The PDK used here is ASAP7 with modified .lib files: the timing, capacitance and power values were changed, while the .lef, .gds and wire RC files are unchanged. All results below are for the modified .lib, and differ from what the original PDK gives.

===== src/rtl/pacote_mips_pkg.sv =====
// Shared definitions for the load/store controller: op encodings, FSM states, decode helpers.
package pacote_mips_pkg;

  typedef enum logic [2:0] {
    OP_LW  = 3'b000,
    OP_LH  = 3'b001,
    OP_LHU = 3'b010,
    OP_LB  = 3'b011,
    OP_LBU = 3'b100,
    OP_SW  = 3'b101,
    OP_SH  = 3'b110,
    OP_SB  = 3'b111
  } op_e;

  typedef enum logic [2:0] {
    S_IDLE,
    S_RD,
    S_WAIT,
    S_MERGE,
    S_WR,
    S_DONE
  } state_e;

  function automatic logic is_load(op_e op);
    return (op == OP_LW) || (op == OP_LH) || (op == OP_LHU) ||
           (op == OP_LB) || (op == OP_LBU);
  endfunction

  // Word accesses need both low bits clear, halfword accesses only bit 0.
  function automatic logic is_misaligned(op_e op, logic [1:0] off);
    case (op)
      OP_LW, OP_SW:         return off != 2'b00;
      OP_LH, OP_LHU, OP_SH: return off[0];
      default:              return 1'b0;
    endcase
  endfunction

endpackage


===== src/rtl/controlador_load_store_if.sv =====
// Request/response and data-memory bus of the load/store controller.
interface controlador_load_store_if #(
  parameter int ADDR_W = 5
);
  logic              req_valid;
  logic              req_ready;
  logic [2:0]        req_op;
  logic [31:0]       req_addr;
  logic [31:0]       req_wdata;
  logic              resp_valid;
  logic [31:0]       resp_rdata;
  logic [ADDR_W-1:0] mem_endereco;
  logic [31:0]       mem_dado;
  logic              mem_memread;
  logic              mem_memwrite;
  logic [31:0]       mem_readdata;
  logic              excecao;

  modport master (
    input  req_valid, req_op, req_addr, req_wdata, mem_readdata,
    output req_ready, resp_valid, resp_rdata, mem_endereco, mem_dado,
           mem_memread, mem_memwrite, excecao
  );

  modport slave (
    output req_valid, req_op, req_addr, req_wdata, mem_readdata,
    input  req_ready, resp_valid, resp_rdata, mem_endereco, mem_dado,
           mem_memread, mem_memwrite, excecao
  );
endinterface


===== src/rtl/alinhador_bytes.sv =====
// Little-endian lane logic: load extract with sign/zero extension and sub-word store merge.
module alinhador_bytes
  import pacote_mips_pkg::*;
(
  input  op_e         op,
  input  logic [1:0]  off,
  input  logic [31:0] rd_word,
  input  logic [31:0] st_base,
  input  logic [31:0] st_data,
  output logic [31:0] ld_result,
  output logic [31:0] st_word
);
  logic [7:0]  lane_b;
  logic [15:0] lane_h;

  assign lane_b = 8'(rd_word >> {off, 3'b000});
  assign lane_h = 16'(rd_word >> {off[1], 4'b0000});

  // NOTE: every output gets a default before the case so no latch is inferred.
  always_comb begin
    ld_result = rd_word;
    case (op)
      OP_LH:   ld_result = {{16{lane_h[15]}}, lane_h};
      OP_LHU:  ld_result = {16'h0000, lane_h};
      OP_LB:   ld_result = {{24{lane_b[7]}}, lane_b};
      OP_LBU:  ld_result = {24'h000000, lane_b};
      default: ld_result = rd_word;
    endcase
  end

  always_comb begin
    st_word = st_base;
    case (op)
      OP_SB:   st_word[{off, 3'b000} +: 8]     = st_data[7:0];
      OP_SH:   st_word[{off[1], 4'b0000} +: 16] = st_data[15:0];
      OP_SW:   st_word = st_data;
      default: st_word = st_base;
    endcase
  end
endmodule


===== src/rtl/controlador_load_store.sv =====
// Load/store initiator: word-addressed memory strobes, sub-word loads and read-modify-write stores.
// Optional MISALIGN_TRAP_EN: misaligned word/half accesses complete at once with excecao set.
module controlador_load_store
  import pacote_mips_pkg::*;
#(
  parameter int ADDR_W  = 5,
  parameter int MEM_LAT = 1
) (
  input  logic                      clk,
  input  logic                      reset,
  controlador_load_store_if.master  bus
);
  state_e            state_q, state_d;
  op_e               op_q, op_d;
  logic [1:0]        off_q, off_d;
  logic [31:0]       wdata_q, wdata_d;
  logic [31:0]       rdata_q, rdata_d;
  logic [7:0]        cnt_q, cnt_d;
  logic [ADDR_W-1:0] endereco_q, endereco_d;
  logic [31:0]       dado_q, dado_d;
  logic              memread_q, memread_d;
  logic              memwrite_q, memwrite_d;
  logic              resp_valid_q, resp_valid_d;
  logic [31:0]       resp_rdata_q, resp_rdata_d;
  logic              excecao_q, excecao_d;

  op_e         op_in;
  logic        misalign;
  logic [31:0] ld_result;
  logic [31:0] st_word;
  logic        unused_addr_bits;

  assign op_in            = op_e'(bus.req_op);
  assign unused_addr_bits = ^bus.req_addr[31:ADDR_W+2];

`ifdef MISALIGN_TRAP_EN
  assign misalign = is_misaligned(op_in, bus.req_addr[1:0]);
`else
  assign misalign = 1'b0;
`endif

  alinhador_bytes u_alinhador (
    .op        (op_q),
    .off       (off_q),
    .rd_word   (bus.mem_readdata),
    .st_base   (rdata_q),
    .st_data   (wdata_q),
    .ld_result (ld_result),
    .st_word   (st_word)
  );

  always_comb begin
    state_d      = state_q;
    op_d         = op_q;
    off_d        = off_q;
    wdata_d      = wdata_q;
    rdata_d      = rdata_q;
    cnt_d        = cnt_q;
    endereco_d   = endereco_q;
    dado_d       = dado_q;
    resp_rdata_d = resp_rdata_q;
    memread_d    = 1'b0;
    memwrite_d   = 1'b0;
    resp_valid_d = 1'b0;
    excecao_d    = 1'b0;
    case (state_q)
      S_IDLE: if (bus.req_valid) begin
        op_d       = op_in;
        off_d      = bus.req_addr[1:0];
        wdata_d    = bus.req_wdata;
        endereco_d = bus.req_addr[ADDR_W+1:2];
        if (misalign) begin
          resp_valid_d = 1'b1;
          excecao_d    = 1'b1;
          state_d      = S_DONE;
        end else if (op_in == OP_SW) begin
          dado_d     = bus.req_wdata;
          memwrite_d = 1'b1;
          state_d    = S_WR;
        end else begin
          memread_d = 1'b1;
          state_d   = S_RD;
        end
      end
      S_RD: begin
        cnt_d   = 8'(MEM_LAT - 1);
        state_d = S_WAIT;
      end
      S_WAIT: begin
        if (cnt_q == 8'd0) begin
          rdata_d = bus.mem_readdata;
          if (is_load(op_q)) begin
            resp_rdata_d = ld_result;
            resp_valid_d = 1'b1;
            state_d      = S_DONE;
          end else begin
            state_d = S_MERGE;
          end
        end else begin
          cnt_d = cnt_q - 8'd1;
        end
      end
      S_MERGE: begin
        dado_d     = st_word;
        memwrite_d = 1'b1;
        state_d    = S_WR;
      end
      S_WR: begin
        resp_valid_d = 1'b1;
        state_d      = S_DONE;
      end
      S_DONE:  state_d = S_IDLE;
      default: state_d = S_IDLE;
    endcase
  end

  // NOTE: reset is synchronous, so it is tested inside the clocked block and all state
  // updates use non-blocking assignments.
  always_ff @(posedge clk) begin
    if (reset) begin
      state_q      <= S_IDLE;
      op_q         <= OP_LW;
      off_q        <= 2'b00;
      wdata_q      <= '0;
      rdata_q      <= '0;
      cnt_q        <= '0;
      endereco_q   <= '0;
      dado_q       <= '0;
      memread_q    <= 1'b0;
      memwrite_q   <= 1'b0;
      resp_valid_q <= 1'b0;
      resp_rdata_q <= '0;
      excecao_q    <= 1'b0;
    end else begin
      state_q      <= state_d;
      op_q         <= op_d;
      off_q        <= off_d;
      wdata_q      <= wdata_d;
      rdata_q      <= rdata_d;
      cnt_q        <= cnt_d;
      endereco_q   <= endereco_d;
      dado_q       <= dado_d;
      memread_q    <= memread_d;
      memwrite_q   <= memwrite_d;
      resp_valid_q <= resp_valid_d;
      resp_rdata_q <= resp_rdata_d;
      excecao_q    <= excecao_d;
    end
  end

  // Gating with reset suppresses a strobe already registered when an abort arrives.
  assign bus.req_ready    = (state_q == S_IDLE) && !reset;
  assign bus.mem_memread  = memread_q  && !reset;
  assign bus.mem_memwrite = memwrite_q && !reset;
  assign bus.resp_valid   = resp_valid_q && !reset;
  assign bus.excecao      = excecao_q  && !reset;
  assign bus.mem_endereco = endereco_q;
  assign bus.mem_dado     = dado_q;
  assign bus.resp_rdata   = resp_rdata_q;
endmodule


===== src/flat_wrapper.sv =====
// flat-port wrapper written by rule: the top's interface ports become plain ports
module controlador_load_store_flat import pacote_mips_pkg::*;
#(
  parameter int ADDR_W  = 5,
  parameter int MEM_LAT = 1
)
  (clk, reset, bus_req_valid, bus_req_op, bus_req_addr, bus_req_wdata, bus_mem_readdata, bus_req_ready, bus_resp_valid, bus_resp_rdata, bus_mem_endereco, bus_mem_dado, bus_mem_memread, bus_mem_memwrite, bus_excecao);
  controlador_load_store_if #(.ADDR_W(ADDR_W)) bus_i ();
  input  logic clk;
  input  logic reset;
  input wire logic [$bits(bus_i.req_valid)-1:0] bus_req_valid;
  input wire logic [$bits(bus_i.req_op)-1:0] bus_req_op;
  input wire logic [$bits(bus_i.req_addr)-1:0] bus_req_addr;
  input wire logic [$bits(bus_i.req_wdata)-1:0] bus_req_wdata;
  input wire logic [$bits(bus_i.mem_readdata)-1:0] bus_mem_readdata;
  output wire logic [$bits(bus_i.req_ready)-1:0] bus_req_ready;
  output wire logic [$bits(bus_i.resp_valid)-1:0] bus_resp_valid;
  output wire logic [$bits(bus_i.resp_rdata)-1:0] bus_resp_rdata;
  output wire logic [$bits(bus_i.mem_endereco)-1:0] bus_mem_endereco;
  output wire logic [$bits(bus_i.mem_dado)-1:0] bus_mem_dado;
  output wire logic [$bits(bus_i.mem_memread)-1:0] bus_mem_memread;
  output wire logic [$bits(bus_i.mem_memwrite)-1:0] bus_mem_memwrite;
  output wire logic [$bits(bus_i.excecao)-1:0] bus_excecao;
  assign bus_i.req_valid = bus_req_valid;
  assign bus_i.req_op = bus_req_op;
  assign bus_i.req_addr = bus_req_addr;
  assign bus_i.req_wdata = bus_req_wdata;
  assign bus_i.mem_readdata = bus_mem_readdata;
  assign bus_req_ready = bus_i.req_ready;
  assign bus_resp_valid = bus_i.resp_valid;
  assign bus_resp_rdata = bus_i.resp_rdata;
  assign bus_mem_endereco = bus_i.mem_endereco;
  assign bus_mem_dado = bus_i.mem_dado;
  assign bus_mem_memread = bus_i.mem_memread;
  assign bus_mem_memwrite = bus_i.mem_memwrite;
  assign bus_excecao = bus_i.excecao;
  controlador_load_store #(.ADDR_W(ADDR_W), .MEM_LAT(MEM_LAT)) u_core (.clk(clk), .reset(reset), .bus(bus_i));
endmodule

===== config.mk =====
export PLATFORM = asap7
export DESIGN_NAME = controlador_load_store_flat
export DESIGN_NICKNAME = d
export VERILOG_FILES = /design/src/rtl/pacote_mips_pkg.sv /design/src/rtl/controlador_load_store_if.sv /design/src/rtl/alinhador_bytes.sv /design/src/rtl/controlador_load_store.sv /design/src/flat_wrapper.sv
export SDC_FILE = /design/constraint.sdc
export NUM_CORES = 1
export LEC_CHECK = 0
export ABC_AREA = 1
export BC_NLDM_LIB_FILES = /design/modified/asap7sc7p5t_AO_RVT_FF_nldm_211120.lib /design/modified/asap7sc7p5t_INVBUF_RVT_FF_nldm_220122.lib /design/modified/asap7sc7p5t_OA_RVT_FF_nldm_211120.lib /design/modified/asap7sc7p5t_SIMPLE_RVT_FF_nldm_211120.lib /design/modified/asap7sc7p5t_SEQ_RVT_FF_nldm_220123.lib
export CELL_PAD_IN_SITES_DETAIL_PLACEMENT = 1
export CELL_PAD_IN_SITES_GLOBAL_PLACEMENT = 1
export CORE_UTILIZATION = 54
export CORNER = BC
export DETAILED_ROUTE_END_ITERATION = 10
export DONT_BUFFER_PORTS = 1
export PLACE_DENSITY_LB_ADDON = 0.1
export SLEW_MARGIN = 20
export SYNTH_ARGS = -nofsm -noshare
export SYNTH_HDL_FRONTEND = slang
export SYNTH_SLANG_ARGS = --single-unit
export TNS_END_PERCENT = 50

===== constraint.sdc =====
# times in ps, capacitances in fF
create_clock -name clk -period 270 [get_ports clk]
set_input_delay 27 -clock clk [delete_from_list [all_inputs] [get_ports clk]]
set_output_delay 27 -clock clk [all_outputs]
set_load 1 [all_outputs]

===== asap7_excerpts/config.mk =====
# From asap7/config.mk (excerpt)
# A value set with ?= is a default, which the design's own settings replace.
export DONT_USE_CELLS          = *x1p*_ASAP7* *xp*_ASAP7*
export DONT_USE_CELLS          += SDF* ICG*
export IO_PLACER_H             ?= M4
export IO_PLACER_V             ?= M5
export MIN_ROUTING_LAYER       ?= M2
export MIN_CLK_ROUTING_LAYER   ?= M4
export MAX_ROUTING_LAYER       ?= M7

===== asap7_excerpts/tech.lef =====
# From asap7/lef/asap7_tech_1x_201209.lef (excerpt)
LAYER M1
  TYPE ROUTING ;
  DIRECTION VERTICAL ;
  PITCH 0.036 ;
  WIDTH 0.018 ;
END M1
LAYER M2
  TYPE ROUTING ;
  DIRECTION HORIZONTAL ;
  WIDTH 0.018 ;
  PITCH 0.045 0.036 ;
END M2
LAYER M3
  TYPE ROUTING ;
  DIRECTION VERTICAL ;
  PITCH 0.036 ;
  WIDTH 0.018 ;
END M3
LAYER M4
  TYPE ROUTING ;
  DIRECTION HORIZONTAL ;
  PITCH 0.048 ;
  WIDTH 0.024 ;
END M4
LAYER M5
  TYPE ROUTING ;
  DIRECTION VERTICAL ;
  PITCH 0.048 ;
  WIDTH 0.024 ;
END M5
LAYER M6
  TYPE ROUTING ;
  DIRECTION HORIZONTAL ;
  PITCH 0.064 ;
  WIDTH 0.032 ;
END M6
LAYER M7
  TYPE ROUTING ;
  DIRECTION VERTICAL ;
  PITCH 0.064 ;
  WIDTH 0.032 ;
  TYPE ROUTING ;
  DIRECTION VERTICAL ;
END M7
# From asap7/lef/asap7sc7p5t_28_R_1x_220121a.lef (excerpt)
SITE asap7sc7p5t
  CLASS CORE ;
  SIZE 0.054 BY 0.270 ;
END asap7sc7p5t

===== asap7_excerpts/setRC.tcl =====
# From asap7/setRC.tcl (excerpt)
# Resistance in kohm and capacitance in fF, per um of wire. Final timing uses extracted values instead.
set_layer_rc -layer M2 -resistance 4.62311E-02 -capacitance 1.84542E-01
set_layer_rc -layer M3 -resistance 3.63251E-02 -capacitance 1.53955E-01
set_layer_rc -layer M4 -resistance 2.03083E-02 -capacitance 1.89434E-01
set_layer_rc -layer M5 -resistance 1.93005E-02 -capacitance 1.71593E-01
set_layer_rc -layer M6 -resistance 1.18619E-02 -capacitance 1.76146E-01
set_layer_rc -layer M7 -resistance 1.25311E-02 -capacitance 1.47030E-01
set_wire_rc -signal -resistance 3.23151E-02 -capacitance 1.73323E-01
set_wire_rc -clock -resistance 5.13971E-02 -capacitance 1.44549E-01

===== asap7_excerpts/modified/cells.lib =====
/* modified .lib: these are not the original PDK's values */
/* Excerpt of the modified library that the flow read. It holds, for a selection of cell families,
   the type with the most instances after synthesis of run 1. It also covers part of the worst setup
   path after synthesis of run 1. Delay tables are given for some arcs of that path, cut to the rows
   and columns near its slews and loads. Further tables are examples, with their first few index
   points only. Units and nominal conditions, the same in each file, are given once. Everything else
   is left out. */
/* /design/modified/asap7sc7p5t_AO_RVT_FF_nldm_211120.lib (modified) */
library (asap7sc7p5t_AO_RVT_FF_nldm_211120) {
  delay_model : table_lookup;
  capacitive_load_unit (1,ff);
  leakage_power_unit : "1pW";
  time_unit : "1ps";
  voltage_unit : "1V";
  nom_voltage : 0.77;
  lu_table_template (delay_template_7x7_x1) {
    variable_1 : input_net_transition;
    variable_2 : total_output_net_capacitance;
  }
  power_lut_template (power_template_7x7_x1) {
    variable_1 : input_transition_time;
    variable_2 : total_output_net_capacitance;
  }
  cell (AOI21x1_ASAP7_75t_R) {
    area : 0.11664;
    leakage_power () {
      value : 108.262;
    }
    pin (Y) {
      direction : output;
      function : "(!A1 * !B) + (!A2 * !B)";
      timing () {
        related_pin : "A2";
        timing_sense : negative_unate;
        timing_type : combinational;
        cell_rise (delay_template_7x7_x1) {
          index_1 ("5, 10");
          index_2 ("0.36, 0.72, 1.44, 2.88");
          values ( \
            "4.50095, 5.15165, 6.4178, 8.93459", \
            "5.28057, 5.96731, 7.2507, 9.76534" \
          );
        }
      }
      internal_power () {
        related_pin : "B";
        when : "(!A1 * !A2)";
        rise_power (power_template_7x7_x1) {
          index_1 ("5, 10");
          index_2 ("0.36, 0.72");
          values ( \
            "0.191632, 0.194453", \
            "0.188407, 0.189972" \
          );
        }
      }
    }
    pin (A1) {
      direction : input;
      capacitance : 1.57453;
    }
    pin (A2) {
      direction : input;
      capacitance : 1.38401;
    }
    pin (B) {
      direction : input;
      capacitance : 1.57686;
    }
  }
}
/* /design/modified/asap7sc7p5t_INVBUF_RVT_FF_nldm_220122.lib (modified) */
library (asap7sc7p5t_INVBUF_RVT_FF_nldm_211120) {
  lu_table_template (delay_template_7x7_x1) {
    variable_1 : input_net_transition;
    variable_2 : total_output_net_capacitance;
  }
  cell (BUFx12f_ASAP7_75t_R) {
    area : 0.26244;
    pin (Y) {
      direction : output;
      function : "A";
      timing () {
        related_pin : "A";
        timing_sense : positive_unate;
        timing_type : combinational;
        cell_rise (delay_template_7x7_x1) {
          index_1 ("10, 20, 40");
          index_2 ("11.52, 23.04, 46.08");
          values ( \
            "16.0541, 19.459, 25.6653", \
            "18.7143, 22.1335, 28.3536", \
            "22.362, 25.8389, 32.1043" \
          );
        }
      }
    }
    pin (A) {
      direction : input;
      capacitance : 2.62777;
    }
  }
  cell (BUFx2_ASAP7_75t_R) {
    area : 0.0729;
    leakage_power () {
      value : 166.129;
    }
    pin (Y) {
      direction : output;
      function : "A";
    }
    pin (A) {
      direction : input;
      capacitance : 0.582812;
    }
  }
  cell (BUFx6f_ASAP7_75t_R) {
    area : 0.1458;
    pin (Y) {
      direction : output;
      function : "A";
      timing () {
        related_pin : "A";
        timing_sense : positive_unate;
        timing_type : combinational;
        cell_fall (delay_template_7x7_x1) {
          index_1 ("5, 10");
          index_2 ("5.76, 11.52");
          values ( \
            "14.0906, 16.9957", \
            "15.8831, 18.8097" \
          );
        }
      }
    }
    pin (A) {
      direction : input;
      capacitance : 1.34649;
    }
  }
  cell (INVx1_ASAP7_75t_R) {
    area : 0.04374;
    leakage_power () {
      value : 39.7918;
    }
    pin (Y) {
      direction : output;
      function : "!A";
    }
    pin (A) {
      direction : input;
      capacitance : 0.779436;
    }
  }
  cell (INVx5_ASAP7_75t_R) {
    area : 0.10206;
    pin (Y) {
      direction : output;
      function : "!A";
      timing () {
        related_pin : "A";
        timing_sense : negative_unate;
        timing_type : combinational;
        cell_rise (delay_template_7x7_x1) {
          index_1 ("10, 20");
          index_2 ("2.88, 5.76, 11.52");
          values ( \
            "5.83116, 7.7549, 10.8392", \
            "7.60818, 10.168, 14.0815" \
          );
        }
      }
    }
    pin (A) {
      direction : input;
      capacitance : 3.6804;
    }
  }
}
/* /design/modified/asap7sc7p5t_OA_RVT_FF_nldm_211120.lib (modified) */
library (asap7sc7p5t_OA_RVT_FF_nldm_211120) {
  lu_table_template (delay_template_7x7_x1) {
    variable_1 : input_net_transition;
    variable_2 : total_output_net_capacitance;
  }
  cell (OA21x2_ASAP7_75t_R) {
    area : 0.10206;
    leakage_power () {
      value : 142.072;
    }
    pin (Y) {
      direction : output;
      function : "(A1 * B) + (A2 * B)";
      timing () {
        related_pin : "A1";
        timing_sense : positive_unate;
        timing_type : combinational;
        cell_rise (delay_template_7x7_x1) {
          index_1 ("5, 10, 20");
          index_2 ("1.44, 2.88, 5.76");
          values ( \
            "10.8883, 12.65, 15.6676", \
            "11.9057, 13.6678, 16.6831", \
            "13.8563, 15.6003, 18.6094" \
          );
        }
      }
    }
    pin (A1) {
      direction : input;
      capacitance : 0.772946;
    }
    pin (A2) {
      direction : input;
      capacitance : 0.810612;
    }
    pin (B) {
      direction : input;
      capacitance : 0.795401;
    }
  }
}
/* /design/modified/asap7sc7p5t_SIMPLE_RVT_FF_nldm_211120.lib (modified) */
library (asap7sc7p5t_SIMPLE_RVT_FF_nldm_250407) {
  lu_table_template (delay_template_7x7) {
    variable_1 : input_net_transition;
    variable_2 : total_output_net_capacitance;
  }
  power_lut_template (power_template_7x7) {
    variable_1 : input_transition_time;
    variable_2 : total_output_net_capacitance;
  }
  cell (AND2x2_ASAP7_75t_R) {
    area : 0.08748;
    cell_leakage_power : 104.184;
    leakage_power () {
      value : 104.184;
    }
    pin (Y) {
      direction : output;
      function : "(A * B)";
      timing () {
        related_pin : "A";
        timing_sense : positive_unate;
        timing_type : combinational;
        cell_rise (delay_template_7x7) {
          index_1 ("5, 10");
          index_2 ("1.44, 2.88, 5.76");
          values ( \
            "12.9006, 15.1096, 18.9201", \
            "13.7617, 15.9686, 19.774" \
          );
        }
      }
    }
    pin (A) {
      direction : input;
      capacitance : 0.842635;
    }
    pin (B) {
      direction : input;
      capacitance : 0.859746;
    }
  }
  cell (NAND2x1_ASAP7_75t_R) {
    area : 0.08748;
    cell_leakage_power : 85.4367;
    leakage_power () {
      value : 85.4367;
    }
    pin (Y) {
      direction : output;
      function : "(!A) + (!B)";
      internal_power () {
        related_pin : "B";
        rise_power (power_template_7x7) {
          index_1 ("5, 10, 20");
          index_2 ("0.72, 1.44");
          values ( \
            "0.142446, 0.155739", \
            "0.129919, 0.141452", \
            "0.12549, 0.13239" \
          );
        }
      }
    }
    pin (A) {
      direction : input;
      capacitance : 1.35951;
    }
    pin (B) {
      direction : input;
      capacitance : 1.36149;
    }
  }
  cell (NAND2x2_ASAP7_75t_R) {
    area : 0.1458;
    pin (Y) {
      direction : output;
      function : "(!A) + (!B)";
      timing () {
        related_pin : "A";
        timing_sense : negative_unate;
        timing_type : combinational;
        cell_fall (delay_template_7x7) {
          index_1 ("10, 20, 40, 80");
          index_2 ("2.88, 5.76");
          values ( \
            "5.87319, 8.03534", \
            "6.84051, 9.30276", \
            "8.15378, 11.112", \
            "9.49075, 13.4094" \
          );
        }
      }
    }
    pin (A) {
      direction : input;
      capacitance : 2.64485;
    }
    pin (B) {
      direction : input;
      capacitance : 2.79942;
    }
  }
  cell (NOR2x1_ASAP7_75t_R) {
    area : 0.08748;
    cell_leakage_power : 48.6253;
    leakage_power () {
      value : 48.6253;
    }
    pin (Y) {
      direction : output;
      function : "(!A * !B)";
      timing () {
        related_pin : "A";
        timing_sense : negative_unate;
        timing_type : combinational;
        cell_rise (delay_template_7x7) {
          index_1 ("5, 10");
          index_2 ("0.72, 1.44, 2.88");
          values ( \
            "8.30596, 10.6185, 15.1415", \
            "9.79789, 12.1842, 16.7298" \
          );
        }
      }
    }
    pin (A) {
      direction : input;
      capacitance : 1.59058;
    }
    pin (B) {
      direction : input;
      capacitance : 1.61212;
    }
  }
  cell (OR2x2_ASAP7_75t_R) {
    area : 0.08748;
    cell_leakage_power : 246.706;
    leakage_power () {
      value : 246.706;
    }
    pin (Y) {
      direction : output;
      function : "(A) + (B)";
    }
    pin (A) {
      direction : input;
      capacitance : 0.665978;
    }
    pin (B) {
      direction : input;
      capacitance : 0.663569;
    }
  }
  cell (OR3x1_ASAP7_75t_R) {
    area : 0.08748;
    pin (Y) {
      direction : output;
      function : "(A) + (B) + (C)";
      timing () {
        related_pin : "A";
        timing_sense : positive_unate;
        timing_type : combinational;
        cell_fall (delay_template_7x7) {
          index_1 ("5, 10");
          index_2 ("0.72, 1.44");
          values ( \
            "12.5994, 14.3944", \
            "13.4614, 15.2498" \
          );
        }
      }
    }
    pin (A) {
      direction : input;
      capacitance : 0.758286;
    }
    pin (B) {
      direction : input;
      capacitance : 0.711297;
    }
    pin (C) {
      direction : input;
      capacitance : 0.749671;
    }
  }
  cell (TIELOx1_ASAP7_75t_R) {
    area : 0.04374;
    cell_leakage_power : 2.86322;
    leakage_power () {
      value : 2.86322;
    }
    pin (L) {
      direction : output;
      function : "0";
    }
  }
}
/* /design/modified/asap7sc7p5t_SEQ_RVT_FF_nldm_220123.lib (modified) */
library (asap7sc7p5t_SEQ_RVT_FF_nldm_220123) {
  lu_table_template (delay_template_7x7) {
    variable_1 : input_net_transition;
    variable_2 : total_output_net_capacitance;
  }
  power_lut_template (passive_power_template_7x1) {
    variable_1 : input_transition_time;
  }
  cell (DFFHQNx1_ASAP7_75t_R) {
    area : 0.2916;
    leakage_power () {
      value : 316.466;
    }
    pin (QN) {
      direction : output;
      function : "IQN";
      timing () {
        related_pin : "CLK";
        timing_sense : non_unate;
        timing_type : rising_edge;
        cell_rise (delay_template_7x7) {
          index_1 ("5, 10");
          index_2 ("2.88, 5.76, 11.52");
          values ( \
            "33.1757, 40.2866, 52.7341", \
            "34.3763, 41.5033, 53.9609" \
          );
        }
      }
    }
    pin (CLK) {
      direction : input;
      capacitance : 0.772575;
      internal_power () {
        when : "(!D * !QN)";
        fall_power (passive_power_template_7x1) {
          index_1 ("5, 10");
          values ( \
            "0.627747, 0.62268" \
          );
        }
      }
    }
    pin (D) {
      direction : input;
      capacitance : 0.919598;
    }
    ff (IQN,IQNN) {
      clocked_on : "CLK";
      next_state : "!D";
    }
  }
}

Results with the modified .lib:
# Cells and area after synthesis of run 1, for the excerpt's cell types
[synth_cells_by_type]
columns = ["cell_type", "count", "area_um2"]
rows = [
  ["NAND2x1", 191, 16.709],
  ["INVx1", 180, 7.873],
  ["AOI21x1", 179, 20.879],
  ["DFFHQNx1", 152, 44.323],
  ["OA21x2", 72, 7.348],
  ["BUFx2", 66, 4.811],
  ["OR2x2", 39, 3.412],
  ["OR3x1", 15, 1.312],
  ["BUFx6f", 13, 1.895],
  ["NOR2x1", 7, 0.612],
  ["BUFx12f", 3, 0.787],
  ["NAND2x2", 3, 0.437],
  ["AND2x2", 2, 0.175],
  ["INVx5", 1, 0.102],
  ["TIELOx1", 1, 0.044],
  ["other types (14)", 380, 42.924],
  ["total", 1304, 153.644],
]

# Cell delays on the worst setup path before layout of run 1
# Ideal clock, no wire load.
[synth_launch]
kind = "reg2reg"
launch_clock_arrival_ps = 0.0
[synth_arcs]
columns = ["cell_type", "arc", "edges", "input_transition_ps", "load_cap_fF", "arc_delay_ps", "out_arrival_ps"]
rows = [
  ["DFFHQNx1", "CLK->QN", "rise->rise", 0.0, 6.40, 40.5, 40.5],
  ["NAND2x2", "A->Y", "rise->fall", 35.5, 4.26, 9.2, 49.7],
  ["OR4x1", "A->Y", "fall->fall", 12.7, 1.34, 18.2, 67.9],
  ["BUFx6f", "A->Y", "fall->fall", 9.2, 6.94, 16.2, 84.1],
  ["OR3x1", "A->Y", "fall->fall", 9.9, 1.34, 15.0, 99.1],
  ["BUFx6f", "A->Y", "fall->fall", 8.5, 11.06, 18.0, 117.1],
  ["INVx5", "A->Y", "fall->rise", 13.6, 10.60, 11.5, 128.5],
  ["BUFx12f", "A->Y", "rise->rise", 15.7, 13.59, 18.2, 146.7],
  ["NAND2x1", "B->Y", "rise->fall", 12.5, 1.38, 6.0, 152.8],
  ["AOI21x1", "A2->Y", "fall->rise", 7.7, 0.92, 5.9, 158.7],
]
[synth_path_end]
arrival_time_ps = 158.7
required_ps = 258.6
slack_ps = 99.9

Results with the modified .lib:
==> impl_metrics.env, run 1 <==
export IMPL_p_seq_share_pct=36.2
export IMPL_layout_common_cells="BUFx2, NAND2x1, INVx1"
export IMPL_synth_area_um2=153.6
export IMPL_cts_clk_slew_worst_paths_ps=16
export IMPL_setup_tns_ps=0
export IMPL_overflow=0
export IMPL_setup_worst_path_end_class="register"
export IMPL_wire_per_inst_um=2.577
export IMPL_first_global_vias=11801
export IMPL_crit_fanout=34
export IMPL_synth_distinct_cells=29
export IMPL_syn_nets=1406
export IMPL_core_um2=281.1
export IMPL_status="finished, final reports clean"
export IMPL_cts_buffer_depth=2
export IMPL_yosysTopAreaCell="DFFHQNx1"
export IMPL_p_sw_mw=1.078
export IMPL_synth_area_leaders="DFFHQNx1, AOI21x1, NAND2x1"
export IMPL_rsz0062_at_grt="false"
export IMPL_reg2regPathDepth=10
export IMPL_final_cells=1685
export IMPL_async_reset_ff_share_pct=0
export IMPL_dieArea_um2=356.0
export IMPL_syn_inst=1304
export IMPL_track_usage_pct=13.96
export IMPL_rows=62
export IMPL_hpwl_um=2542
export IMPL_clock_sinks=152
export IMPL_numPlacedInstances=1348
export IMPL_p_leak_nw=183.8
export IMPL_grt_pass1_wl_um=6369
export IMPL_combPwrFrac_pct=34.0
export IMPL_drtAntennaViolNets=0
export IMPL_slew_viol_final=0
export IMPL_max_cap_violations=0
export IMPL_pin_count=176
export IMPL_postCtsSetupBuffers=0
export IMPL_n_fill_cell=2263
export IMPL_final_common_cell="BUFx2"
export IMPL_max_freq_mhz=4096
export IMPL_holdWs_ps=3.437
export IMPL_ys_flop_type="DFFHQNx1"
export IMPL_syn_avg_cell_area_um2=0.1178
export IMPL_syn_to_final_growth_pct=15.88
export IMPL_worst_ep_required_time_ps=331
export IMPL_clk_latency_ps=69
export IMPL_cp_arrival_ps=306
export IMPL_viasPerCell=7.456
export IMPL_first_iter_violations=315
export IMPL_power_total_mw=2.350
export IMPL_start_util_pct=54.65
export IMPL_place_congestion=0.5571
export IMPL_clockPowerShare_pct=29.8
export IMPL_final_nets=1653
export IMPL_start_kind="register"
export IMPL_drive_gt1_share_pct=32.22
export IMPL_min_path_cells=5
export IMPL_die_w_um=18.87
export IMPL_cts_tree="done"
export IMPL_io_buffers=0
export IMPL_crit_type="reg2reg"
export IMPL_grt_start_max_net_pins=115
export IMPL_vdd_drop_max_v=0.006504
export IMPL_drc=0
export IMPL_tightest_slew_ps=186.8
export IMPL_slew_limit_headroom_pct=41.62
export IMPL_h_tree_depth=4
export IMPL_cts_made_buffers=17
export IMPL_num_vias=12564
export IMPL_ys_ff_latch=152
export IMPL_die_h_um=18.87
export IMPL_netSwitchingFraction_pct=45.85
export IMPL_ys_warn_count=1
export IMPL_min_path_type="in2reg"
export IMPL_stdcell_area_um2=178.0
export IMPL_hold_viol=0
export IMPL_finalClockSkew_ps=4.602
export IMPL_n_antenna_cell=0
export IMPL_clockRootBuffer="BUFx4"
export IMPL_setup_viol=0
export IMPL_finalCritPeriodShare_pct=90.42
export IMPL_fin_crit_ps=244.1
export IMPL_yosys_area_top_type_share_pct=28.85
export IMPL_drtPass1Iterations=4
export IMPL_placement_cell_area_um2=150.5
export IMPL_yosysSeqAreaShare_pct=28.85
export IMPL_power_density_nw_per_um2=13200
export IMPL_internal_power_mw=1.272
export IMPL_drt_total_wl_um=4342
sequential cells by signal, indices dropped and copies added (netlist names), 2 cells and up:
| register | cells |
|---|---|
| u_core.bus.mem_dado | 32 |
| u_core.bus.mem_endereco | 5 |
| u_core.bus.resp_rdata | 32 |
| u_core.cnt_q | 8 |
| u_core.off_q | 2 |
| u_core.op_q | 3 |
| u_core.rdata_q | 32 |
| u_core.state_q | 3 |
| u_core.wdata_q | 32 |
Yosys cell counts (2+ instances only):
| cell | count |
|---|---|
| OR3x1 | 15 |
| OR4x1 | 34 |
| BUFx4f | 9 |
| INVx3 | 4 |
| AO21x1 | 147 |
| DFFHQNx1 | 152 |
| BUFx2 | 66 |
| OA21x2 | 72 |
| NAND2x1 | 191 |
| NAND2x2 | 3 |
| OA22x2 | 8 |
| AOI21x1 | 179 |
| BUFx12f | 3 |
| INVx2 | 7 |
| OAI21x1 | 48 |
| AOI211x1 | 2 |
| BUFx6f | 13 |
| INVx1 | 180 |
| AND3x1 | 2 |
| NOR2x1 | 7 |
| AND2x2 | 2 |
| NAND3x1 | 91 |
| BUFx3 | 18 |
| OAI22x1 | 8 |
| OR2x2 | 39 |
power groups by stage:
stage,clock network (mW),registers [mW],logic [mW]
finish,0.701,0.851,0.799
global route,0.729,0.854,0.826
CTS,0.702,0.850,0.768
detailed placement,0,0.875,0.624
global placement,0,0.874,0.619
floorplan,0,0.859,0.615
worst max-delay path, cell delays in order (launching register included):
cell      delay (ps)
DFFHQNx1          36
BUFx6f            28
NAND2x1           15
AOI21x1           11
OAI21x1            7
BUFx6f            21
NAND3x1           22
BUFx2             19
NAND2x1            5
BUFx2             18
AOI21x1            7
stage by stage:
step | utilization [%] | setup slack [ps]
6_report | 63.33 | 25.87
3_3_place_gp | 53.53 | 66.40
3_5_place_dp | 53.53 | 63.71
5_1_grt | 63.33 | 29.07
4_1_cts | 62.32 | 41.85
2_1_floorplan | - | 99.92
area by class of cell:
cell class,instances,area [um^2],share of cell area [%]
sequential,152,44.32,24.90
clock buffer,17,3.368,1.892
inverter,192,8.675,4.873
clock inverter,12,1.137,0.6388
multi-input combinational,849,90.44,50.80
tap,124,3.616,2.031
timing repair buffer,338,26.43,14.85
tie,1,0.04374,0.02457
cell families (layout without fill, tap and decap cells):
family | Yosys count | after routing | share of synthesized area [%]
flops | 152 | 152 | 28.85
simple gates | 384 | 384 | 26.62
compound gates | 465 | 465 | 32.21
other cells | 1 | 1 | 0.02847
buf+inv | 302 | 559 | 12.30
path summary, 6_finish.rpt:
path / to / slack (ps) / startpoint
setup / recovery: u_core.bus.resp_rdata[10] / 26 / u_core.off_q[1]
hold / removal: u_core.state_q[0] / 3 / bus_req_op[2]
setup reg to reg: u_core.bus.resp_rdata[10] / 26 / u_core.off_q[1]
hold reg to reg: u_core.bus.mem_dado[1] / 34 / u_core.bus.mem_dado[1]
what timing repair did:
action | in CTS | in global routing
hold buffers | 276 | 30
hold endpoints to repair | 150 | 43
setup endpoints to repair | 0 | 0
metal layers:
layer / GRT usage, % / wire length (um) / up-vias
M7: 0 / 0 / -
M5: 3.419 / 125 / 0
M2: 29.79 / 1573 / 6986
M6: 0 / 0 / 0
M1: - / - / 4770
M4: 3.389 / 327 / 118
M3: 30.71 / 2315 / 690
Power figures use the tool's default switching activity.
==> run 2: changes to the inputs <==
--- a/config.mk
+++ b/config.mk
@@ -5,7 +5,6 @@
 export SDC_FILE = /design/constraint.sdc
 export NUM_CORES = 1
 export LEC_CHECK = 0
-export ABC_AREA = 1
 export BC_NLDM_LIB_FILES = /design/modified/asap7sc7p5t_AO_RVT_FF_nldm_211120.lib /design/modified/asap7sc7p5t_INVBUF_RVT_FF_nldm_220122.lib /design/modified/asap7sc7p5t_OA_RVT_FF_nldm_211120.lib /design/modified/asap7sc7p5t_SIMPLE_RVT_FF_nldm_211120.lib /design/modified/asap7sc7p5t_SEQ_RVT_FF_nldm_220123.lib
 export CELL_PAD_IN_SITES_DETAIL_PLACEMENT = 1
 export CELL_PAD_IN_SITES_GLOBAL_PLACEMENT = 1
Results with the modified .lib:
==> run 2 against run 1 <==
  * Die area decreased by 21%
  * Cell count decreased by 22%
  * Total power increased by 6.9%
  * Area after synthesis decreased by 23%
  * Sequential share of layout area increased by 5.5 points
  * Clock power increased by 11%
  * Highest routed layer is now M7
==> impl_metrics.env, run 2 <==
export IMPL_status="finished, final reports clean"
export IMPL_busiest_layer="M2"
export IMPL_p_sw_mw=1.112
export IMPL_final_seq_area_um2=44.32
export IMPL_h_tree_depth=4
export IMPL_cts_resized=0
export IMPL_first_global_vias=9029
export IMPL_use_m2_pct=29.23
export IMPL_cp_arrival_ps=312
export IMPL_synth_common_cells="DFFHQNx1, INVx1, OA211x2"
export IMPL_die_w_um=16.76
export IMPL_crit_fanout=39
export IMPL_cts_made_buffers=17
export IMPL_ys_flop_type="DFFHQNx1"
export IMPL_drt_total_wl_um=3783
export IMPL_crit_chain="INVx2, AND2x2, OR4x1, BUFx6f, AOI21x1, BUFx2, AOI21x1, BUFx2"
export IMPL_syn_inst=899
export IMPL_p_seq_share_pct=38.9
export IMPL_drtAntennaViolNets=0
export IMPL_n_fill_cell=1661
export IMPL_netSwitchingFraction_pct=44.24
export IMPL_layout_common_cells="BUFx2, DFFHQNx1, INVx1"
export IMPL_synth_area_um2=117.6
export IMPL_slew_limit_headroom_pct=37.30
export IMPL_worst_ep_required_time_ps=336
export IMPL_place_congestion=0.5794
export IMPL_grt_use_m3_pct=28.38
export IMPL_cts_buffer_depth=2
export IMPL_tightest_slew_ps=200.6
export IMPL_setup_worst_path_end_class="register"
export IMPL_ys_warn_count=1
export IMPL_start_util_pct=54.94
export IMPL_syn_avg_cell_area_um2=0.1309
export IMPL_drtPass1Iterations=4
export IMPL_postCtsSetupBuffers=0
export IMPL_critical_path_max_stage_delay_ps=58
export IMPL_yosysSeqAreaShare_pct=37.68
export IMPL_synth_distinct_cells=44
export IMPL_finalCritPeriodShare_pct=91.31
export IMPL_n_antenna_cell=0
export IMPL_track_usage_pct=13.54
export IMPL_cts_tree="done"
export IMPL_slew_viol_final=0
export IMPL_yosys_area_top_type_share_pct=37.68
export IMPL_synth_area_leaders="DFFHQNx1, OA211x2, NAND2x1"
export IMPL_drive_gt1_share_pct=51.50
export IMPL_pin_count=176
export IMPL_overflow=0
export IMPL_hpwl_um=2127
export IMPL_grt_start_max_net_pins=47
export IMPL_dieArea_um2=280.9
export IMPL_gr_usage_m4_pct=4.214
export IMPL_syn_to_final_growth_pct=23.78
export IMPL_fin_ws_ps=23.46
export IMPL_ys_ff_latch=152
export IMPL_clock_sinks=152
export IMPL_syn_nets=1001
export IMPL_max_cap_violations=0
export IMPL_multi_input_comb_area_um2=60.75
export IMPL_power_density_nw_per_um2=17260
export IMPL_p_leak_nw=158.2
export IMPL_fin_crit_ps=246.5
export IMPL_clockPowerShare_pct=30.8
export IMPL_setup_tns_ps=0
export IMPL_slowest_stage="DFFHQNx1"
export IMPL_finalClockSkew_ps=5.162
export IMPL_cts_clk_slew_worst_paths_ps=18
export IMPL_die_h_um=16.76
export IMPL_wire_per_inst_um=2.883
export IMPL_yosysTopAreaCell="DFFHQNx1"
export IMPL_cts_hold_buffers=196
export IMPL_rsz0062_at_grt="false"
export IMPL_async_reset_ff_share_pct=0
export IMPL_clk_latency_ps=69
export IMPL_hold_viol=0
export IMPL_min_path_type="in2reg"
export IMPL_max_freq_mhz=4056
export IMPL_internal_power_mw=1.401
export IMPL_crit_type="reg2reg"
export IMPL_num_vias=10406
export IMPL_start_kind="register"
export IMPL_final_common_cell="BUFx2"
export IMPL_first_iter_violations=216
export IMPL_synth_most_common_cell="DFFHQNx1"
export IMPL_place_ws_ps=58.87
export IMPL_core_um2=214.2
export IMPL_grt_pass1_wl_um=4858
export IMPL_clockRootBuffer="BUFx4"
export IMPL_rows=54
export IMPL_viasPerCell=7.931
export IMPL_final_nets=1293
export IMPL_setup_viol=0
export IMPL_io_buffers=0
export IMPL_drc=0
export IMPL_combPwrFrac_pct=30.3
export IMPL_vdd_drop_max_v=0.005603
==> run 2: cell type report <==
cell class / instances / share of cell area [%]
multi-input cells: 560 / 41.72
flip-flops and latches: 152 / 30.44
well taps: 108 / 2.163
clock buffers: 17 / 2.313
inverters: 108 / 3.264
repair buffers: 351 / 18.10
tie cells: 1 / 0.03004
clock inverters: 15 / 1.972
==> run 2: power groups by stage <==
| stage | Clock [mW] | Combinational, mW | Sequential [mW] |
|---|---|---|---|
| 3_3_place_gp | 0 | 0.582 | 0.997 |
| 2_1_floorplan | 0 | 0.590 | 0.962 |
| 6_report | 0.775 | 0.761 | 0.978 |
| 4_1_cts | 0.764 | 0.695 | 0.973 |
| 5_1_grt | 0.797 | 0.787 | 0.981 |
| 3_5_place_dp | 0 | 0.591 | 0.998 |
==> run 2: path summary, 6_finish.rpt <==
path	start	to	slack, ps	cells after the start
min reg2reg	u_core.cnt_q[7]	u_core.cnt_q[7]	31	1
max reg2reg	u_core.op_q[2]	u_core.bus.resp_rdata[18]	23	8
min	bus_mem_readdata[7]	u_core.rdata_q[7]	3	4
max	u_core.op_q[2]	u_core.bus.resp_rdata[18]	23	8
==> run 2: routing by layer <==
| metal | vias to the layer above | routed length (um) |
|---|---|---|
| M1 | 3735 | - |
| M2 | 5720 | 1243 |
| M3 | 796 | 2009 |
| M4 | 151 | 358 |
| M5 | 2 | 164 |
| M6 | 2 | 0 |
| M7 | - | 8 |
==> run 2: worst max-delay path: cells and delay by family (launching register included) <==
| family | cells | cell delay, ps |
|---|---|---|
| buf+inv | 4 | 90 |
| simple gates | 2 | 48 |
| flops | 1 | 58 |
| compound gates | 2 | 19 |
==> run 2: through the flow <==
| stage | utilization [%] | instance area, um^2 | std cells | power, mW | hold slack [ps] |
|---|---|---|---|---|---|
| after CTS | 63.30 | 135.6 | 1174 | 2.432 | -37.37 |
| after global placement | 53.72 | 115.0 | 946 | 1.580 | 28.22 |
| final | 68.00 | 145.6 | 1312 | 2.513 | 3.321 |
| after global routing | 68.00 | 145.6 | 1312 | 2.565 | 0.6365 |
| after detailed placement | 53.72 | 115.0 | 946 | 1.589 | 28.49 |
| after floorplan | - | 117.6 | 899 | 1.552 | 28.05 |
==> run 2: cells by family (layout without fill, tap and decap cells) <==
family	after synthesis	count (layout)	share of synthesized area [%]
buffers and inverters	186	491	10.65
xor gates and xnor gates	2	2	0.2726
and+or+nand+nor	242	242	18.99
other	1	1	0.03718
AOI/OAI and AO/OA	316	316	32.38
DFF	152	152	37.68
==> run 3: changes to the inputs <==
==> constraint.sdc (replaced) <==
# times in ps, capacitances in fF
create_clock -name clk -period 270 [get_ports clk]
set_input_delay 27 -clock clk [delete_from_list [all_inputs] [get_ports clk]]
set_output_delay 27 -clock clk [all_outputs]
set_load 10 [all_outputs]
Results with the modified .lib:
==> run 3 against run 2 <==
  * Register-to-register slack better by 14 ps
  * Sequential cell count unchanged
  * Worst setup slack better by 2.5 ps
  * Combinational power increased by 16%
  * Critical endpoint is now u_core.wdata_q[7]
  * Largest cell class unchanged
==> impl_metrics.env, run 3 (same netlist as run 2, synthesis figures left out) <==
export IMPL_status="finished, final reports clean"
export IMPL_rows=54
export IMPL_final_cells=1300
export IMPL_worst_ep_required_time_ps=333
export IMPL_wire_per_inst_um=2.744
export IMPL_grt_pass1_wl_um=4874
export IMPL_crit_type="in2reg"
export IMPL_start_util_pct=54.94
export IMPL_dieArea_um2=280.9
export IMPL_syn_to_final_growth_pct=22.98
export IMPL_core_um2=214.2
export IMPL_finalClockSkew_ps=5.641
export IMPL_r2r_end="u_core.bus.resp_rdata[18]"
export IMPL_min_path_type="in2reg"
export IMPL_hold_viol=0
export IMPL_clock_sinks=152
export IMPL_rrSetupSlack_ps=37
export IMPL_max_freq_mhz=4097
export IMPL_pin_count=176
export IMPL_first_global_vias=8947
export IMPL_cp_arrival_ps=307
export IMPL_place_ws_ps=63.40
export IMPL_use_m2_pct=29.39
export IMPL_max_cap_violations=0
export IMPL_gr_usage_m4_pct=3.421
export IMPL_utilization_pct=67.56
export IMPL_cts_tree="done"
export IMPL_placement_cell_area_um2=115.0
export IMPL_start_kind="input pin"
export IMPL_die_w_um=16.76
export IMPL_n_fill_cell=1657
export IMPL_clk_latency_ps=70
export IMPL_slew_viol_final=0
export IMPL_reg2regPathDepth=8
export IMPL_clockRootBuffer="BUFx4"
export IMPL_busiest_layer="M2"
export IMPL_p_leak_nw=156.9
export IMPL_grt_use_m3_pct=28.65
export IMPL_tightest_slew_ps=204.6
export IMPL_drc=0
export IMPL_fin_crit_ps=244.1
export IMPL_cts_made_buffers=17
export IMPL_cts_clk_slew_worst_paths_ps=17
export IMPL_finalCritPeriodShare_pct=90.40
export IMPL_fin_ws_ps=25.93
export IMPL_drt_total_wl_um=3567
export IMPL_grt_start_max_net_pins=56
export IMPL_numPlacedInstances=948
export IMPL_r2r_start="u_core.cnt_q[0]"
export IMPL_h_tree_depth=4
export IMPL_layout_common_cells="BUFx2, DFFHQNx1, INVx1"
export IMPL_power_density_nw_per_um2=18160
export IMPL_crit_end="u_core.wdata_q[7]"
export IMPL_place_congestion=0.5845
export IMPL_slew_limit_headroom_pct=36.06
export IMPL_startpoint="reset"
export IMPL_overflow=0
export IMPL_vdd_drop_max_v=0.005600
export IMPL_setup_worst_path_end_class="register"
export IMPL_hpwl_um=2143
export IMPL_die_h_um=16.76
export IMPL_drtAntennaViolNets=0
export IMPL_n_antenna_cell=0
export IMPL_rsz0062_at_grt="false"
export IMPL_drtPass1Iterations=4
export IMPL_stdcell_area_um2=144.7
export IMPL_crit_fanout=55
export IMPL_io_buffers=0
export IMPL_final_nets=1281
export IMPL_setup_viol=0
export IMPL_track_usage_pct=13.59
export IMPL_first_iter_violations=283
export IMPL_cts_buffer_depth=2
export IMPL_viasPerCell=7.872
export IMPL_final_common_cell="BUFx2"
export IMPL_postCtsSetupBuffers=0
export IMPL_drive_gt1_share_pct=51.01
export IMPL_setup_tns_ps=0
export IMPL_num_vias=10233
run 3: cell types whose count changed in the layout (fill, tap and decap cells not counted), moves of 2 or more:
cell | before | now
BUFx2 | 334 | 320
CKINVDCx6p67 | 1 | 3
BUFx6f | 9 | 6
INVx4 | 3 | 1
BUFx3 | 8 | 13
CKINVDCx8 | 2 | 0
run 3: per-stage QoR:
stage | power, mW | hold slack [ps]
2_1_floorplan | 1.677 | 28.05
3_3_place_gp | 1.705 | 27.75
3_5_place_dp | 1.714 | 27.35
4_1_cts | 2.557 | -37.69
5_1_grt | 2.684 | -1.224
6_report | 2.628 | 0.7249
run 3: worst min path at each step:
stage | start | endpoint | slack, ps | cells after the start
floorplan | bus_req_valid | u_core.memread_q | 28 | 1
global placement | reset | u_core.cnt_q[5] | 28 | 1
detailed placement | reset | u_core.cnt_q[5] | 27 | 1
CTS | bus_mem_readdata[2] | u_core.rdata_q[2] | -38 | 1
global route | bus_req_wdata[16] | u_core.bus.mem_dado[16] | -1 | 4
finish | bus_req_wdata[24] | u_core.wdata_q[24] | 0.7 | 4
run 3: cell type report:
cell class                      instances  area (um^2)  share of cell area [%]
Multi-Input combinational cell        560        60.75                   41.99
Tie cell                                1      0.04374                 0.03023
Inverter                              108        4.753                   3.285
Tap cell                              108        3.149                   2.177
Clock buffer                           17        3.368                   2.328
Sequential cell                       152        44.32                   30.64
Clock inverter                         15        2.945                   2.036
Timing Repair Buffer                  339        25.34                   17.51
run 3: critical path: stages:
cell	delay, ps
BUFx2	84
INVx2	56
BUFx6f	37
OA211x2	41
BUFx2	15
run 3: report_power, final:
part,leakage [nW],internal (mW),switching [mW]
Combinational,97.2,0.274,0.610
Clock,7.58,0.263,0.510
Sequential,52.1,0.865,0.105
Total,157,1.40,1.23
run 3: metal layers:
| metal | share of wire, % | routed length [um] |
|---|---|---|
| M7 | 0 | 0 |
| M4 | 9.1 | 324 |
| M5 | 4.3 | 152 |
| M3 | 53 | 1886 |
| M6 | 0 | 0 |
| M2 | 34 | 1204 |
run 3: timing repair:
item	4_1_cts	5_1_grt
hold endpoints to repair	150	89
endpoints found under the setup margin	0	0
hold buffers	198	122
resized for setup	0	0
